===== src/rtl/sysid_checker_pkg.sv =====
// rtl/sysid_checker_pkg.sv - shared states, word addresses and counter sizing for sysid_checker
package sysid_checker_pkg;

    typedef enum logic [2:0] {
        IDLE,
        RD_ID,
        WT_ID,
        RD_TS,
        WT_TS,
        DONE
    } state_t;

    localparam logic ADDR_ID = 1'b0;
    localparam logic ADDR_TS = 1'b1;

    function automatic int counter_width(input int limit);
        return $clog2(limit + 1);
    endfunction

endpackage


===== src/rtl/sysid_checker_timer.sv =====
// rtl/sysid_checker_timer.sv - saturating up-counter with clear; expire flags the cycle that reaches LIMIT
module sysid_checker_timer
    import sysid_checker_pkg::*;
#(
    parameter int LIMIT = 15,
    parameter int WIDTH = counter_width(LIMIT)
) (
    input  logic clock,
    input  logic reset,
    input  logic clear,
    input  logic enable,
    output logic expire
);

    localparam logic [WIDTH-1:0] LAST = WIDTH'(LIMIT - 1);
    localparam logic [WIDTH-1:0] TOP  = WIDTH'(LIMIT);

    logic [WIDTH-1:0] count;

    always_ff @(posedge clock or posedge reset) begin
        if (reset) begin
            count <= '0;
        end else if (clear) begin
            count <= '0;
        end else if (enable && count != TOP) begin
            count <= count + 1'b1;
        end
    end

    // Asserted during the cycle whose increment brings the count to LIMIT.
    assign expire = enable && !clear && (count == LAST);

endmodule


===== config.mk =====
export PLATFORM = asap7
export DESIGN_NAME = sysid_checker_timer
export DESIGN_NICKNAME = d
export VERILOG_FILES = /design/src/rtl/sysid_checker_pkg.sv /design/src/rtl/sysid_checker_timer.sv
export SDC_FILE = /design/constraint.sdc
export NUM_CORES = 1
export LEC_CHECK = 0
export ABC_CLOCK_PERIOD_IN_PS = 115
export BUFFER_PORTS_ARGS = -buffer_cell BUFx2_ASAP7_75t_R
export CAP_MARGIN = 40
export CORE_AREA = 0.5 0.5 4.6 4.8
export CORNER = BC
export DETAILED_ROUTE_END_ITERATION = 8
export DIE_AREA = 0 0 5.1 5.3
export PLACE_DENSITY = 0.49
export SYNTH_ARGS = -nofsm -noshare
export SYNTH_HDL_FRONTEND = slang
export SYNTH_SLANG_ARGS = --single-unit

===== constraint.sdc =====
# times in ps, capacitances in fF
create_clock -name clock -period 115 [get_ports clock]
set_input_delay 23 -clock clock [delete_from_list [all_inputs] [get_ports clock]]
set_output_delay 23 -clock clock [all_outputs]
set_load 1 [all_outputs]

# After elaboration in Yosys (flattened, before gate mapping)
# Index checks and enable logic that the tools add are counted.
# W data, S select, Z words.
dict set report classes {
  add_sub_neg 1
  n_eq_ne 2
  reduce_logical 5
  muxes 2
}
# cell n
set op_table {}
lappend op_table {{$mux W4} 2}
lappend op_table {{$add A4 B1 Y4 const B} 1}
lappend op_table {{$eq A4 B4 Y1 const B} 1}
lappend op_table {{$ne A4 B4 Y1 const B} 1}
lappend op_table {{$logic_and A1 B1 Y1} 3}
lappend op_table {{$reduce_bool A2 Y1} 1}
lappend op_table {{$logic_not A1 Y1} 1}
dict set report word_totals {
  out_inout_bits 1
  wordCells 11
  reg_bits 4
  input_bits 4
}

# Longest topological paths before layout
# Gate-level depths: netlist of the first run.
dict set report logic_depth {
  depth_word 4
  mapped_depth 3
  mapped_depth_nobuf 3
}

# Worst setup path after synthesis of the first run
# Ideal clock, no wire load.
dict set report synth_path {
  path_type {reg-to-output}
  startpoint {register count[2]}
  endpoint {output expire}
  n_path_buf 0
  slack_ps -15.9
  t_arrival_ps 107.9
  required_ps 92.0
  stages_incl_launch_ff 4
  cell_sequence {DFFASRHQNx1 -> OR3x1 -> OR4x1 -> INVx2}
}
dict set report synth_between {
  elab_chain_len 2
}
# element line
set synth_lines {}
lappend synth_lines {{from (decl)} sysid_checker_timer.sv:18} ;# logic [WIDTH-1:0] count;
lappend synth_lines {{from (signal assigned)} sysid_checker_timer.sv:26} ;# count <= count + 1'b1;
lappend synth_lines {{$eq A4 B4 Y1} sysid_checker_timer.sv:31} ;# assign expire = enable && !clear && (count == LAST);
lappend synth_lines {{$logic_and A1 B1 Y1} sysid_checker_timer.sv:31}
lappend synth_lines {{to (decl)} sysid_checker_timer.sv:12} ;# output logic expire
# No other way between the ends.

# Worst setup path in the final report of the first run
dict set report layout_path {
  startpoint {register count[1]}
  endpoint {output expire}
}
# The elaborated chain is that of the path after synthesis.

==> results of run 1 <==
## placed cells by master (no fill, tap or decap), types with 2 or more instances in the layout
| cell type | instances |
|---|---|
| AOI211x1 | 3 |
| BUFx2 | 6 |
| BUFx3 | 8 |
| DFFASRHQNx1 | 4 |
| INVx1 | 4 |
| INVx2 | 2 |
| OR3x1 | 2 |
| TIEHIx1 | 4 |
## through the flow
step | utilization | instances
finish | 0.341 | 71
global route | 0.341 | 71
CTS | 0.341 | 71
detailed placement | 0.316 | 66
global placement | 0.316 | 66
floorplan | - | 26
## area by class of cell
cell class              count  share of cell area
flip-flops and latches      4               0.271
multi-input cells          12               0.260
repair buffers             12               0.190
well taps                  30               0.156
inverters                   6              0.0521
clock buffers               3              0.0391
tie cells                   4              0.0313
## power breakdown
part | internal, mW | switching (mW) | leakage (nW)
registers | 0.0352 | 0.00227 | 0.415
logic | 0.0123 | 0.0121 | 1.95
clock network | 0.0342 | 0.0188 | 0.130
## what timing repair did
item | 4_1_cts | 5_1_grt
gates resized for setup | 1 | 0
setup endpoints to repair | 3 | 3
pin swaps | 3 | 0
setup buffers | 2 | 1
hold buffers | 0 | 0
## cells by family (layout without fill, tap and decap cells)
logic type / after synthesis / after routing / share of synthesized area
compound gates: 6 / 6 / 0.260
simple gates: 6 / 6 / 0.181
buf+inv: 6 / 21 / 0.0881
flops: 4 / 4 / 0.458
other cells: 1 / 4 / 0.0132
## worst max-delay path, cell delays in order (launching register included)
cell         delay, ps
DFFASRHQNx1         50
OR3x1               27
OR4x1               28
INVx2                6
BUFx3               12
## path summary, 6_finish.rpt
path,end,slack (ps),depth (start not counted)
worst max register to register,count[0],-2,3
worst min register to register,count[3],53,2
worst max-delay path,expire,-56,4
max in group asynchronous,count[1],105,2
worst min-delay path,count[2],1,2
min in group clock,count[3],20,3
## layer usage
layer	share of wire	global-route usage	vias up
M1	-	-	114
M2	0.35	0.0605	147
M3	0.58	0.0759	7
M4	0.016	0.0177	5
M5	0.032	0.0166	0
M6	0	0	0
M7	0	0	-
==> summary.txt, run 1 <==
Floorplan
  • Initial Utilization: 0.202
  • Num ports: 5
  • Core area: about 16 um^2
  • Row cnt: 15
  • Die span in x: between 5 and 6 um
  • Die area: about 27 um^2
  • Die Height: 5.30 um

Cells and area
  • Largest regs: count: 4 flops
  • Nets: 47
  • Register Area: 1.52 um^2
  • Most flop-heavy register: count
  • Ant diodes: 0
  • Share of layout cells above drive strength 1: 0.488
  • Fill cells: 81
  • Final instance area: 5.60 um^2
  • Area taken by multi-input logic gates: 1.46 um^2
  • Max reg flops: 4
  • Area Growth Syn to Fin: 69.1%

Detailed routing
  • DR vias: approximately 270
  • Vias/cell: 3.85
  • Routed wl M3: 36 um
  • Wire per inst: slightly below 0.9 um
  • Wire length after detailed routing: approximately 62 um
  • Post-route DRC violation count: 0
  • WL M2: 22 um
  • Routed Antenna Nets: 0
  • First-pass iteration count of the detailed router: 2
  • Routed length on M4: 1 um
  • DR iter-0 viols: 1

Yosys
  • Syn Inst Count: 23
  • Share of the synthesized area in the top cell type: 0.458
  • Top cells by count, synth: DFFASRHQNx1, INVx1, AOI211x1
  • Top post-synthesis cells by area: DFFASRHQNx1, AOI211x1, INVx1, OR3x1, AND5x1
  • Share of synthesized flip-flops with an asynchronous set or reset: 1.00
  • Post-Syn Area per Cell: 0.144 um^2
  • Largest area contributor in the netlist: DFFASRHQNx1
  • Seq/Total Area, Yosys: 0.458
  • Yosys synthesis warning count: 1
  • Ys flop type: DFFASRHQNx1
  • Seq cells post-synth: 4
  • Synthesized area: 3.31 um^2
  • Unique cell type count in the Yosys netlist: 13

CTS
  • TritonCTS clock tree: built
  • Clock latency at the later pin of the worst-skew pair: approximately 25 ps
  • Clock buffer depth: 2
  • Clock root buffer: BUFx2
  • Number of CTS-inserted buffers: 3
  • Clock Sinks: 4
  • Clock slew at reported path FFs: approximately 6.7 ps
  • H-tree depth: 1

Place
  • Final Wtd Congestion: 0.472
  • DP Area: about 5.2 um^2
  • Hpwl dp: 50.7 um
  • DP Worst Slack: -30.3 ps
  • Port Buffers: 4

Worst hold path
  • Worst Hold Class: in2async

Worst setup path
  • Worst setup SP type: flip-flop
  • Critical path origin: count[1]
  • Critical path class: reg2out
  • Crit path DAT: 148 ps
  • RR Startpoint: count[1]
  • Crit Path Max Fanout: 5
  • Crit. End Element: output pin
  • Critical Path RT: 92 ps

Timing
  • Slew @ Worst Pin: 33.7 ps
  • Endpoints failing setup: 3
  • Final Max Slew Viols: 0
  • Unrepaired setup endpoints after global routing: yes
  • Minimum clock period: around 170 ps
  • Setup TNS: -58.2 ps
  • Slew HR: 0.895
  • Fmax: 5.85 GHz
  • Period utilization: 1.49
  • Skew final: 0.676 ps
  • Hold slack: 1.20 ps
  • Final Hold Viols: 0
  • Final worst slack: -56.0 ps

Power
  • Leakage: 2.50 nW
  • Post-layout power: 0.115 mW
  • Peak VDD IR: about 5.6 mV
  • Power Density: around 21,000 nW/um^2

Run status
  • Outcome: complete, but fails checks
  • Failing checks: setup timing

Global routing
  • Global-route wire length before repair: 108 um
  • Total global-route track usage: 0.0352
  • Largest net degree at the start of global routing: 6
  • Grt total ovfl: 0
  • Vias in the first global route: between 200 and 300

Flow run
  • # Max-Cap Violations: 0
Note: power is estimated with default switching activity, not from simulation.
==> run 2: changes to the inputs <==
CTS_CLUSTER_SIZE = 8   (was unset)
HOLD_SLACK_MARGIN = 2.0   (was unset)
==> run 2 against run 1 <==
Effect of this change:
- the run still ends with setup timing unresolved
- die area stayed put
- count of clock-buffer cells in the layout stayed put
- hold slack better by 12 ps
- power is 0.64% higher
- worst setup slack hardly changed
==> summary.txt, run 2 (synthesis results as in run 1) <==
Timing
  • Fmax: 5.85 GHz (about the same)
  • Unrepaired setup endpoints after global routing: yes
  • Hold slack: 13.2 ps (+12.0 ps)
  • Final Hold Viols: 0 (unchanged)
  • Final worst slack: -56.0 ps (+0.0104 ps)
  • Period utilization: 1.49 (about the same)
  • Slew HR: 0.895 (about the same)
  • Endpoints failing setup: 3 (unchanged)
  • Minimum clock period: 171 ps (-0.0104 ps)
  • Final Max Slew Viols: 0 (unchanged)
  • Skew final: 0.676 ps (unchanged)
  • Setup TNS: -58.1 ps (+0.0209 ps)
  • Slew @ Worst Pin: 33.7 ps (-0.0148 ps)

Flow run
  • # Max-Cap Violations: 0 (unchanged)

Power
  • Leakage: 2.54 nW (+1.7%)
  • Post-layout power: 0.116 mW (+0.64%)
  • Peak VDD IR: 5.65 mV (+1.6%)
  • Power Density: 20,400 nW/um^2 (-0.66%)

CTS
  • H-tree depth: 1 (unchanged)
  • Clock latency at the later pin of the worst-skew pair: 25 ps (about the same)
  • Clock slew at reported path FFs: 7 ps (about the same)
  • Clock buffer depth: 2 (unchanged)
  • Clock root buffer: BUFx2
  • TritonCTS clock tree: built
  • Clock Sinks: 4 (unchanged)
  • Number of CTS-inserted buffers: 3 (unchanged)

Floorplan
  • Num ports: 5 (unchanged)
  • Die area: 27.0 um^2 (unchanged)
  • Die span in x: 5.10 um (unchanged)
  • Row cnt: 15 (unchanged)
  • Initial Utilization: 0.202 (unchanged)
  • Core area: 16.4 um^2 (unchanged)
  • Die Height: 5.30 um (unchanged)

Cells and area
  • Final instance area: 5.67 um^2 (+1.3%)
  • Nets: 48 (+2.1%)
  • Largest regs: count: 4 flops
  • Share of layout cells above drive strength 1: 0.500 (+0.0122)
  • Most flop-heavy register: count
  • Post-route insts no fill: 72 (+1.4%)
  • Area Growth Syn to Fin: 71.3%
  • Most frequent cells in the layout: BUFx3, BUFx2, INVx1, DFFASRHQNx1, TIEHIx1
  • Most common cell after layout, fill and taps aside: BUFx3
  • Max reg flops: 4 (unchanged)
  • Util after Layout: 0.346 (+0.00444)
  • Ant diodes: 0 (unchanged)

Worst setup path
  • Crit. End Element: output pin
  • Crit path DAT: 148 ps (about the same)
  • Worst R2R Path Depth: 3 (unchanged)
  • Critical-path top delay cell: DFFASRHQNx1
  • Crit Path Max Fanout: 5 (unchanged)
  • Worst setup SP type: flip-flop
  • Delay-heaviest family, CP: simple AND/OR/NAND/NOR gates
  • Worst path bufs/invs: 2 (unchanged)
  • Critical path class: reg2out
  • Largest stage delay on the critical path: 50 ps (about the same)
  • WP depth: 4 (unchanged)
  • Critical Path RT: 92 ps (about the same)
  • Critical path, cell by cell: OR3x1 -> OR4x1 -> INVx2 -> BUFx3

Global routing
  • Vias in the first global route: 287 (unchanged)
  • Total global-route track usage: 0.0352 (unchanged)
  • Largest net degree at the start of global routing: 6 (unchanged)
  • Grt total ovfl: 0 (unchanged)
  • Global-route wire length before repair: 108 um (unchanged)

Place
  • Placed Cells: 66 (unchanged)
  • Port Buffers: 4 (unchanged)
  • DP Area: 5.19 um^2 (unchanged)
  • DP Worst Slack: -30.3 ps (unchanged)
  • Final Wtd Congestion: 0.472 (unchanged)
  • Hpwl dp: 50.7 um (unchanged)

Detailed routing
  • Wire per inst: 0.875 um (+0.20%)
  • Post-route DRC violation count: 0 (unchanged)
  • DR iter-0 viols: 1 (unchanged)
  • Routed Antenna Nets: 0 (unchanged)
  • DR vias: 277 (+1.5%)
  • Wire length after detailed routing: 63 um (+1.6%)
  • Vias/cell: 3.85 (about the same)
  • First-pass iteration count of the detailed router: 2 (unchanged)

Worst hold path
  • Worst Hold Class: in2async

Run status
  • Failing checks: setup timing
  • Outcome: complete, but fails checks
## run 2: cell types whose count changed in the layout (fill, tap and decap cells not counted), sizes merged
cell / change
BUF: +1
## run 2: cell type report
cell class	instances	area, um^2
multi-input cells	12	1.46
tie cells	4	0.175
inverters	6	0.292
flip-flops and latches	4	1.52
well taps	30	0.875
fillers	82	10.7
clock buffers	3	0.219
repair buffers	13	1.14
## run 2: final timing paths
| kind | slack [ps] | from | to |
|---|---|---|---|
| min in group clock | 20 | clear | count[3] |
| max in group asynchronous | 93 | reset | count[1] |
| worst min-delay path | 13 | reset | count[2] |
| worst max-delay path | -56 | count[1] | expire |
| worst max register to register | -2 | count[1] | count[0] |
| worst min register to register | 53 | count[3] | count[3] |
## run 2: layer usage
metal / wire [um] / GRT usage
M2: 22 / 0.0605
M3: 36 / 0.0759
M4: 1 / 0.0177
M5: 2 / 0.0166
M6: 0 / 0
M7: 0 / 0
## run 2: worst min-delay path: cells and delay by family
| family | cells | cell delay (ps) |
|---|---|---|
| buf+inv | 3 | 34 |
## run 2: repair_timing
item	CTS	global route
cloned	0	0
hold buffers	1	0
hold endpoints to repair	4	0
setup buffers	2	1
pin swaps	3	0
gates resized for setup	1	0
setup endpoints to repair	3	3
## run 2: power breakdown
part           internal (mW)  switching [mW]  total [mW]
Clock                 0.0342          0.0188      0.0531
Combinational         0.0128          0.0123      0.0251
Sequential            0.0352         0.00227      0.0375
Total                 0.0823          0.0334       0.116
==> run 3: changes to the inputs <==
--- a/constraint.sdc
+++ b/constraint.sdc
@@ -4,2 +4,2 @@
 set_output_delay 23 -clock clock [all_outputs]
-set_load 1 [all_outputs]
+set_load 5 [all_outputs]
==> run 3 against run 2 <==
Effect of this change:
- the flow still finishes with violations (setup timing)
- core utilization rose by 1.7 points
- fmax rose by 4.9%
- critical endpoint unchanged
- highest routed layer unchanged
- sequential cell count did not move
- first-iteration DRC count fell by 100%
- sequential power fell by 2%
- via count rose by 4.7%
==> summary.txt, run 3 (synthesis results as in run 1) <==
Detailed routing
  • Wire per inst: 0.877 um (+0.20%)
  • Wire length after detailed routing: 64 um (+1.6%)
  • Post-route DRC violation count: 0 (unchanged)
  • Routed Antenna Nets: 0 (unchanged)
  • DR iter-0 viols: 0 (-1)
  • Vias/cell: 3.97 (+3.3%)
  • First-pass iteration count of the detailed router: 1 (-1)
  • DR vias: 290 (+4.7%)

Timing
  • Endpoints failing setup: 3 (unchanged)
  • Fmax: 6.14 GHz (+4.9%)
  • Final Hold Viols: 0 (unchanged)
  • Period utilization: 1.42 (-0.0699)
  • Unrepaired setup endpoints after global routing: yes
  • Hold slack: 12.6 ps (-0.569 ps)
  • Final worst slack: -48.0 ps (+8.04 ps)
  • Slew @ Worst Pin: 25.1 ps (-8.55 ps)
  • Minimum clock period: 163 ps (-8.04 ps)
  • Final Max Slew Viols: 0 (unchanged)
  • Slew HR: 0.922 (+0.0267)
  • Skew final: 0.948 ps (+0.271 ps)

Global routing
  • Grt total ovfl: 0 (unchanged)
  • Total global-route track usage: 0.0379 (+0.00264)
  • Largest net degree at the start of global routing: 5 (-1)
  • Global-route wire length before repair: 114 um (+5.6%)
  • Vias in the first global route: 318 (+11%)

Cells and area
  • Nets: 49 (+2.1%)
  • Max reg flops: 4 (unchanged)
  • Most common cell after layout, fill and taps aside: BUFx3
  • Post-route insts no fill: 73 (+1.4%)
  • Fill cells: 87 (+6.1%)
  • Ant diodes: 0 (unchanged)
  • Most flop-heavy register: count
  • Area Growth Syn to Fin: 79.7%
  • Most frequent cells in the layout: BUFx3, BUFx2, DFFASRHQNx1, TIEHIx1
  • Largest regs: count: 4 flops
  • Share of layout cells above drive strength 1: 0.558 (+0.0581)

Worst setup path
  • Delay-heaviest family, CP: simple AND/OR/NAND/NOR gates
  • Crit path DAT: 140 ps (-8 ps)
  • Crit. End Element: output pin
  • Largest stage delay on the critical path: 42 ps (-8 ps)
  • Crit Path Max Fanout: 2 (-3)
  • Critical Path RT: 92 ps (about the same)
  • Worst path bufs/invs: 2 (unchanged)
  • Critical path, cell by cell: OR3x1 -> OR4x1 -> INVx2 -> BUFx6f
  • Worst setup SP type: flip-flop
  • Critical path class: reg2out
  • Critical-path top delay cell: DFFASRHQNx1

Power
  • Reg power frac: 0.309 (-0.015)
  • Psw: 0.0355 mW (+6.2%)
  • Power Density: 20,000 nW/um^2 (-1.8%)
  • Leakage: 2.69 nW (+5.9%)
  • Combinational share of power: 0.236 (+0.019)
  • Clock power share: 0.455 (-0.004)
  • Int Power: 0.0837 mW (+1.6%)
  • Peak VDD IR: 5.13 mV (-9.3%)
  • Sw Ratio: 0.298 (+0.00916)
  • Post-layout power: 0.119 mW (+3.0%)

Floorplan
  • Row cnt: 15 (unchanged)
  • Die Height: 5.30 um (unchanged)
  • Die area: 27.0 um^2 (unchanged)
  • Initial Utilization: 0.202 (unchanged)
  • Die span in x: 5.10 um (unchanged)
  • Core area: 16.4 um^2 (unchanged)
  • Num ports: 5 (unchanged)

CTS
  • Clock slew at reported path FFs: 7 ps (about the same)
  • Number of CTS-inserted buffers: 3 (unchanged)
  • Clock latency at the later pin of the worst-skew pair: 25 ps (about the same)
  • H-tree depth: 1 (unchanged)
  • TritonCTS clock tree: built
  • Clock root buffer: BUFx2
  • Clock Sinks: 4 (unchanged)
  • Clock buffer depth: 2 (unchanged)

Place
  • Hpwl dp: 52.1 um (+2.8%)
  • Placed Cells: 67 (+1.5%)
  • Final Wtd Congestion: 0.472 (unchanged)
  • DP Worst Slack: -36.4 ps (-6.07 ps)
  • Port Buffers: 4 (unchanged)

Run status
  • Failing checks: setup timing
  • Outcome: complete, but fails checks

Flow run
  • # Max-Cap Violations: 0 (unchanged)

Worst hold path
  • Worst Hold Class: in2async
run 3: changes by cell type in the layout (fill, tap and decap cells not counted), sizes merged:
cell  change
BUF       +1
run 3: worst paths after layout:
check,from,to,slack [ps],depth (start not counted)
min in group clock,clear,count[3],20,3
hold / removal,reset,count[2],13,3
setup reg to reg,count[0],count[1],-5,4
hold reg to reg,count[3],count[3],52,2
setup / recovery,count[2],expire,-48,4
max in group asynchronous,reset,count[1],93,3
run 3: metrics by stage:
stage                     TNS, ps  utilization  cell area [um^2]
after floorplan             -20.8            -              3.44
after global placement      -37.5        0.318              5.22
after detailed placement    -43.0        0.318              5.22
after CTS                   -56.0        0.351              5.76
after global routing        -62.7        0.363              5.95
final                       -55.2        0.363              5.95
run 3: what timing repair did:
action | in CTS | in global routing
setup buffers | 2 | 1
pin swaps | 5 | 3
setup endpoints to repair | 4 | 4
hold buffers | 1 | 0
resized for setup | 3 | 2
hold endpoints to repair | 4 | 0
run 3: tightest hold or removal path: cells and delay by family:
family                 cells  cell delay (ps)
buffers and inverters      3               34
run 3: final cells by class:
type / instances / area, um^2 / area share
repair buffers: 14 / 1.22 / 0.206
multi-input cells: 12 / 1.63 / 0.275
well taps: 30 / 0.875 / 0.147
inverters: 6 / 0.306 / 0.0515
flip-flops and latches: 4 / 1.52 / 0.255
clock buffers: 3 / 0.219 / 0.0368
tie cells: 4 / 0.175 / 0.0294
run 3: power by group through the flow:
stage | combinational, mW | sequential, mW | clock, mW
finish | 0.0282 | 0.0368 | 0.0542
global placement | 0.0227 | 0.0378 | 0
floorplan | 0.0102 | 0.0387 | 0
detailed placement | 0.0228 | 0.0380 | 0
global route | 0.0294 | 0.0369 | 0.0581
CTS | 0.0272 | 0.0368 | 0.0549
run 3: routing by layer:
metal / part of all wire / wire length [um] / vias up / global-route usage
M5: 0.047 / 3 / 0 / 0.0200
M4: 0.047 / 3 / 7 / 0.0319
M3: 0.56 / 36 / 8 / 0.0747
M2: 0.34 / 22 / 157 / 0.0603
M1: - / - / 118 / -
M6: 0 / 0 / 0 / 0
M7: 0 / 0 / - / 0
